## src/rtl/ptp_ts_fifo.sv

```systemverilog
// Purpose : egress PTP timestamp buffer; captures {ts, sequenceId, messageType} on a
//           one-cycle strobe from the TX frame parser and holds them in a FWFT FIFO for host pops.
// Latency : a capture into an empty FIFO appears on rd_* (rd_valid=1) one cycle after ts_valid.
// Backpres: none upstream; a capture arriving while full (and not popped that cycle) is dropped,
//           sets ovf_sticky and bumps the saturating ovf_count.
// Ports   : clk/rst         - single clock, async active-high reset
//           ts_*            - capture strobe and payload from the TX frame parser
//           rd_req          - pop strobe from host interface; rd_* show the head entry
//           flush / ovf_clr - discard all entries / clear overflow status
//           level/full      - occupancy 0..DEPTH and full flag
//           ovf_sticky/ovf_count/irq - drop status and registered interrupt
module ptp_ts_fifo #(
   parameter int DEPTH  = 4,
   parameter int ADDR_W = 2,
   parameter int TS_W   = 80
) (
   input  logic              clk,
   input  logic              rst,
   input  logic              ts_valid,
   input  logic [TS_W-1:0]   ts_value,
   input  logic [15:0]       ts_seq_id,
   input  logic [3:0]        ts_msg_type,
   input  logic              rd_req,
   input  logic              flush,
   input  logic              ovf_clr,
   output logic              rd_valid,
   output logic [TS_W-1:0]   rd_ts,
   output logic [15:0]       rd_seq_id,
   output logic [3:0]        rd_msg_type,
   output logic [ADDR_W:0]   level,
   output logic              full,
   output logic              ovf_sticky,
   output logic [7:0]        ovf_count,
   output logic              irq
);

   typedef struct packed {
      logic [TS_W-1:0] ts;
      logic [15:0]     seq_id;
      logic [3:0]      msg_type;
   } entry_t;

   localparam logic [ADDR_W:0] LVL_FULL = (ADDR_W+1)'(DEPTH);

   entry_t              r_mem [DEPTH];
   logic [ADDR_W-1:0]   r_wr_ptr;
   logic [ADDR_W-1:0]   r_rd_ptr;
   logic [ADDR_W:0]     r_level;
   logic                r_ovf_sticky;
   logic [7:0]          r_ovf_count;
   logic                r_irq;

   logic                w_empty;
   logic                w_full;
   logic                w_do_wr;
   logic                w_do_rd;
   logic                w_ovf;
   logic [ADDR_W-1:0]   w_wr_ptr_nxt;
   logic [ADDR_W-1:0]   w_rd_ptr_nxt;
   logic [ADDR_W:0]     w_level_nxt;
   logic                w_ovf_sticky_nxt;
   logic [7:0]          w_ovf_count_nxt;
   entry_t              w_wr_entry;
   entry_t              w_head;

   always_comb begin
      w_empty = (r_level == '0);
      w_full  = (r_level == LVL_FULL);
      // flush overrides everything; a pop on a full FIFO frees the slot the write needs
      w_do_rd = rd_req & ~flush & ~w_empty;
      w_do_wr = ts_valid & ~flush & (~w_full | rd_req);
      w_ovf   = ts_valid & ~flush & w_full & ~rd_req;

      w_wr_ptr_nxt = r_wr_ptr;
      w_rd_ptr_nxt = r_rd_ptr;
      w_level_nxt  = r_level;
      if (flush) begin
         w_wr_ptr_nxt = '0;
         w_rd_ptr_nxt = '0;
         w_level_nxt  = '0;
      end else begin
         if (w_do_wr) w_wr_ptr_nxt = r_wr_ptr + 1'b1;
         if (w_do_rd) w_rd_ptr_nxt = r_rd_ptr + 1'b1;
         w_level_nxt = r_level + (ADDR_W+1)'(w_do_wr) - (ADDR_W+1)'(w_do_rd);
      end

      // A drop in the same cycle as ovf_clr wins: status restarts at one drop
      w_ovf_sticky_nxt = r_ovf_sticky;
      w_ovf_count_nxt  = r_ovf_count;
      if (w_ovf) begin
         w_ovf_sticky_nxt = 1'b1;
         if (ovf_clr)                    w_ovf_count_nxt = 8'd1;
         else if (r_ovf_count != 8'hFF)  w_ovf_count_nxt = r_ovf_count + 8'd1;
      end else if (ovf_clr) begin
         w_ovf_sticky_nxt = 1'b0;
         w_ovf_count_nxt  = 8'd0;
      end
   end

   always_comb begin
      w_wr_entry.ts       = ts_value;
      w_wr_entry.seq_id   = ts_seq_id;
      w_wr_entry.msg_type = ts_msg_type;
   end

   // Payload storage carries no reset; contents are only observed through r_level gating
   always_ff @(posedge clk) begin
      if (w_do_wr) r_mem[r_wr_ptr] <= w_wr_entry;
   end

   always_ff @(posedge clk or posedge rst) begin
      if (rst) begin
         r_wr_ptr     <= '0;
         r_rd_ptr     <= '0;
         r_level      <= '0;
         r_ovf_sticky <= 1'b0;
         r_ovf_count  <= 8'd0;
         r_irq        <= 1'b0;
      end else begin
         r_wr_ptr     <= w_wr_ptr_nxt;
         r_rd_ptr     <= w_rd_ptr_nxt;
         r_level      <= w_level_nxt;
         r_ovf_sticky <= w_ovf_sticky_nxt;
         r_ovf_count  <= w_ovf_count_nxt;
         // Built from next-state so irq rises in the same cycle as rd_valid
         r_irq        <= (w_level_nxt != '0) | w_ovf_sticky_nxt;
      end
   end

   always_comb begin
      w_head = r_mem[r_rd_ptr];
      if (w_empty) w_head = '0;
   end

   assign rd_valid    = ~w_empty;
   assign rd_ts       = w_head.ts;
   assign rd_seq_id   = w_head.seq_id;
   assign rd_msg_type = w_head.msg_type;
   assign level       = r_level;
   assign full        = w_full;
   assign ovf_sticky  = r_ovf_sticky;
   assign ovf_count   = r_ovf_count;
   assign irq         = r_irq;

endmodule

```

## config.mk

```make
export PLATFORM = asap7
export DESIGN_NAME = ptp_ts_fifo
export DESIGN_NICKNAME = d
export VERILOG_FILES = /design/src/rtl/ptp_ts_fifo.sv
export SDC_FILE = /design/constraint.sdc
export NUM_CORES = 1
export LEC_CHECK = 0
export BUFFER_PORTS_ARGS = -buffer_cell BUFx2_ASAP7_75t_R
export CORE_UTILIZATION = 65
export CORNER = TC
export DETAILED_ROUTE_END_ITERATION = 8
export HOLD_SLACK_MARGIN = 3.0
export PLACE_DENSITY = 0.89
export SLEW_MARGIN = 20
export SYNTH_ARGS = -nofsm -noshare
export SYNTH_HDL_FRONTEND = slang
export SYNTH_SLANG_ARGS = --single-unit
```

## constraint.sdc

```tcl
# times in ps, capacitances in fF
create_clock -name clk -period 500 [get_ports clk]
set_clock_uncertainty 5 [all_clocks]
set_input_delay 100 -clock clk [delete_from_list [all_inputs] [get_ports clk]]
set_output_delay 100 -clock clk [all_outputs]
set_load 1 [all_outputs]
```

======== Word-level counts from Yosys, hierarchy flattened ========
Memory sizes are Yosys's and may differ from the RTL's.
Cells that the tools add are included.
operators by class
  bitwise operators ....................... 12
  equality and inequality tests ........... 2
  add/subtract/negate cells ............... 5
  multiplexer cells ....................... 14
  reductions and logical operators ........ 7
operators by type and width
  kind                                           number
  2-to-1 mux 100 bit                             1
  2-to-1 mux 8 bit                               4
  adder 8 x 1 -> 8 bit (second input constant)   1
  2-to-1 mux 2 bit                               4
  inequality test 8 bit (second input constant)  1
  nonzero test 2 bit                             4
  AND 1 bit                                      6
  adder 2 x 1 -> 2 bit (second input constant)   2
  2-to-1 mux 1 bit                               4
  inverter 1 bit                                 4
  adder 3 x 1 -> 3 bit                           1
  == test 3 bit (second input constant)          1
  logical NOT 3 bit                              1
  2-to-1 mux 3 bit                               1
  nonzero test 3 bit                             1
  subtractor 3 x 1 -> 3 bit                      1
  OR 1 bit                                       2
  AND reduction 2 bit                            1
storage, ports and cells
  output and inout port bits .............. 115
  register bits after elaboration ......... 17
  memories kept ........................... 1
  input bits .............................. 106
  memory bits (writable) .................. 400
  logic and storage cells ................. 47
memories
  memory  depth  bits a word  rd ports  clocked after Yosys merged registers in  write ports  line  RTL
  r_mem   4      100          1         0                                        1            45    entry_t r_mem [DEPTH];

======== Logic depth before layout (Yosys ltp) ========
  depth in word-level cells ............... 9
  mapped depth ............................ 9
  gate-level depth less buffers ........... 8

======== Worst setup path after synthesis ========
OpenSTA, ideal clock, no wires.
  kind .................................... input to register
  from .................................... input port ts_valid
  to ...................................... register r_irq, in the netlist irq
  data required time ...................... 486.8 ps
  data arrival time ....................... 326.9 ps
  setup time .............................. 8.2 ps
  stages on the path ...................... 9
  setup slack ............................. 160.0 ps
  buffers on the path ..................... 1
  cells stage by stage .................... BUFx6f -> XNOR2x2 -> OR3x1 -> INVx1 -> FAx1 -> XNOR2x2 -> XNOR2x2 -> AO21x1 -> AO211x2
between the ends
  cells in the longest elaborated chain, start to end .. 7
  elaborated cells on any way between the ends .. 10
RTL lines
  element                    line    RTL
  start, declared            19      input logic ts_valid,
  AND 1 bit *                71, 72
  AND 1 bit                  71      w_do_wr = ts_valid & ~flush & (~w_full | rd_req);
  adder 3 x 1 -> 3 bit       84      w_level_nxt = r_level + (ADDR_W+1)'(w_do_wr) - (ADDR_W+1)'(w_do_rd);
  subtractor 3 x 1 -> 3 bit  84
  2-to-1 mux 3 bit           77      if (flush) begin
  nonzero test 3 bit         126     r_irq <= (w_level_nxt != '0) | w_ovf_sticky_nxt;
  OR 1 bit *                 126
  end signal, assigned       126
  end, declared              51      logic r_irq;
Every way passes the cells marked *; elsewhere a longest branch is shown, timed or not.
A chain may end at the register's enable or synchronous reset.

======== Final worst setup path ========
  from .................................... register r_rd_ptr[0]
  to ...................................... output port rd_ts[57]
between the ends
  cells in the longest elaborated chain, start to end .. 2
RTL lines
  element                 line  RTL
  start, declared         47    logic [ADDR_W-1:0] r_rd_ptr;
  start signal, assigned  121   r_rd_ptr <= w_rd_ptr_nxt;
  memory (4 x 100 bit)    --
  2-to-1 mux 100 bit      132   if (w_empty) w_head = '0;
  end, declared           27    output logic [TS_W-1:0] rd_ts,
No other way between the ends.

==> run_results.csv <==
group,metric,value,unit
power,p_leak,283.6,nW
timing,setup_violations,0,
routing,drtIter0Drc,880,
power,power_frac_clock,17.1,%
clock_tree,clk_pin_slew,18,ps
critical_path,worst-path-max-fanout,64,
timing,period_minus_slack,498.9,ps
routing,ant_nets,0,
run_status,outcome,"finished, final reports clean",
routing,drcViolationCount,0,
placement,placed_cell_area,310.3,um2
placement,dp_hpwl,4241,um
grt,grt_use_total,15.11,%
floorplanning,die_h,23.75,um
critical_path,crit_arrival,394,ps
synthesis,synth-async-reset-ratio,4.077,%
run,drv_cap,0,
power,finalPower,4.109,mW
grt,grt_overflow,0,
worst_hold_path,worstHoldStart,"ovf_clr",
timing,max_freq,2005,MHz
critical_path,critPathSlowestCell,"DFFASRHQNx1",
floorplanning,core,468.9,um2
critical_path,cp-end-kind,"primary output",
finish,fin_util,68.55,%
placement,place_congestion,0.5641,
clock_tree,cts_hold_buffers,0,
clock_tree,clk-insertion-delay-late,94,ps
timing,fin_crit_sh,99.77,%
timing,hold_viol,0,
synthesis,synth_cell_types,37,
power,ir_drop,6816,uV
routing,m3_length,3637,um
power,seq_power_share,44.1,%
floorplanning,die-area,563.9,um2
finish,drive_gt1_share,29.10,%
power,switching_share,32.11,%
grt,grt_pass1_vias,21850,
synthesis,synth_top_flop_cell,"DFFHQNx1",
routing,routed_wl,7410,um
critical_path,reg2reg_depth,6,
floorplanning,std_cell_rows,80,
worst_hold_path,hold_path_depth,2,
power,p_switching,1.319,mW
synthesis,syn-cell-area,307.4,um2
clock_tree,clock_sinks,417,
synthesis,avgSynthCellArea,0.1224,um2
clock_tree,cts-root-buf,"BUFx8",
synthesis,ys_seq_area_share,40.04,%
critical_path,critPathLaunchType,"register",
power,combPwrFrac,38.8,%
finish,syn2layout_area_growth,4.558,%
routing,wl_m4,1146,um
power,p_int,2.789,mW
power,power_density,12780,nW/um2
floorplanning,die_w,23.75,um
synthesis,syn_inst,2512,
critical_path,required,395,ps
critical_path,r2r_end,"r_mem[2][26]",
synthesis,synth_top_area_cell,"DFFHQNx1",
worst_hold_path,min_path_type,"in -> reg",
routing,vias,24890,
grt,grt_pass1_wl,11420,um
finish,design_area,321.4,um2
routing,viasPerCell,9.244,
floorplanning,start_util,65.56,%
routing,m2_length,2360,um
synthesis,synth_top_cell_area_share,37.94,%
critical_path,cpPeakStageDelay,69,ps
timing,relSlewSlack,28.84,%
routing,top_layer,"M7",
worst_hold_path,hold_end,"ovf_count[7]",
synthesis,ys_seq_elements,417,
clock_tree,cts_tree,"built",
routing,first_pass_iters,4,
clock_tree,ctsHtreeMaxLevel,1,
synthesis,yosysWarnings,1,
critical_path,crit_chain,"BUFx6f -> BUFx6f -> NAND2x1 -> OA211x2 -> OA21x2 -> BUFx2",
placement,port_buffers,220,
grt,grt_max_degree,227,
critical_path,critPathBufInv,3,
clock_tree,cts_buffers,22,
finish,nNetsFinal,2626,
clock_tree,clock_path_buffers,3,
timing,tightest_slew,227.7,ps
timing,slew_violations,0,
critical_path,reg2reg_from,"r_wr_ptr[1]",
finish,num_antenna_cells,0,
critical_path,crit_type,"reg -> out",
synthesis,synth_area_leaders,"DFFHQNx1 38%, AND5x1 11%, AO21x1 8.6%",
floorplanning,ios,221,
routing,wire_per_inst,2.752,um
critical_path,path_delay_family,"buffers and inverters",
critical_path,reg2reg_slack,26,ps
critical_path,cpMostUsedCell,"BUFx6f",
-- synth_stat cells (all sizes together), types with 5 or more instances --
| cell type | instances |
|---|---|
| OR5 | 102 |
| AND2 | 5 |
| OR3 | 7 |
| OR4 | 8 |
| DFFASRHQN | 17 |
| OA21 | 205 |
| OA211 | 203 |
| XNOR2 | 5 |
| NAND2 | 202 |
| AND5 | 300 |
| NOR2 | 7 |
| AO21 | 302 |
| DFFHQN | 400 |
| BUF | 303 |
| INV | 425 |
-- area by class of cell --
class	instances	area, um2
fill	2252	147.5
multi-input combinational	1366	141.8
sequential	417	123.1
timing repair buffer	270	23.44
inverter	425	18.72
clock buffer	35	8.733
tap	160	4.666
tie	17	0.7436
clock inverter	3	0.2187
-- power by group through the flow --
stage	combinational, mW	sequential (mW)	clock [mW]
global route	1.67	1.83	0.726
detailed placement	1.55	1.85	0
floorplan	1.31	1.83	0
finish	1.59	1.81	0.703
CTS	1.57	1.82	0.701
global placement	1.54	1.84	0
-- kinds of logic after synthesis --
| kind of cell | share of synthesized area (%) |
|---|---|
| buffers and inverters | 13.82 |
| AO/OA/AOI/OAI | 23.66 |
| AND/OR/NAND/NOR | 22.14 |
| flip-flops | 40.04 |
| XOR/XNOR | 0.2609 |
| adder cells (fa/ha/maj) | 0.06640 |
| other | 0.01423 |
-- flip-flops by register name, summed over array words and instances, names as in the netlist --
| register | flops |
|---|---|
| irq | 1 |
| level | 3 |
| ovf_count | 8 |
| ovf_sticky | 1 |
| r_mem | 400 |
| r_rd_ptr | 2 |
| r_wr_ptr | 2 |
-- cell usage in the layout, fill, tap and decap left out, types with 19 or more instances in the layout --
cell	n
BUFx3	19
OR5x1	102
OA211x2	203
AND5x1	300
DFFHQNx1	400
AO21x1	302
BUFx2	223
NAND2x1	201
INVx1	420
BUFx6f	21
OA21x2	205
BUFx16f	20
-- worst max-delay path by stage --
stage | startpoint | to | slack, ps | cells after the start
4_1_cts | r_rd_ptr[1] | rd_ts[41] | 2 | 6
3_3_place_gp | rd_req | r_mem[1][72] | 97 | 6
2_1_floorplan | ts_valid | irq | 160 | 9
6_report | r_rd_ptr[0] | rd_ts[57] | 1 | 6
5_1_grt | r_rd_ptr[0] | rd_ts[26] | -0.4 | 6
3_5_place_dp | r_rd_ptr[1] | rd_ts[37] | 94 | 6
-- through the flow --
step	hold WS, ps	instances	setup slack [ps]	TNS, ps
after floorplan	52.54	2528	160.0	0
after detailed placement	57.73	2649	93.72	0
after CTS	18.25	2687	1.609	0
final	21.18	2693	1.134	0
after global routing	17.92	2693	-0.4459	-0.4459
after global placement	56.89	2649	97.32	0
-- layer usage --
layer,vias up,GRT usage [%]
M5,2,3.265
M1,8987,-
M7,-,0
M4,250,3.644
M2,12990,36.04
M3,2663,30.82
M6,2,0
-- repair_timing --
action | in CTS | in global routing
endpoints found under the setup margin | 65 | 90
setup buffers | 0 | 2
pin swaps | 12 | 16
resized for setup | 3 | 7
Power figures use the tool's default switching activity.
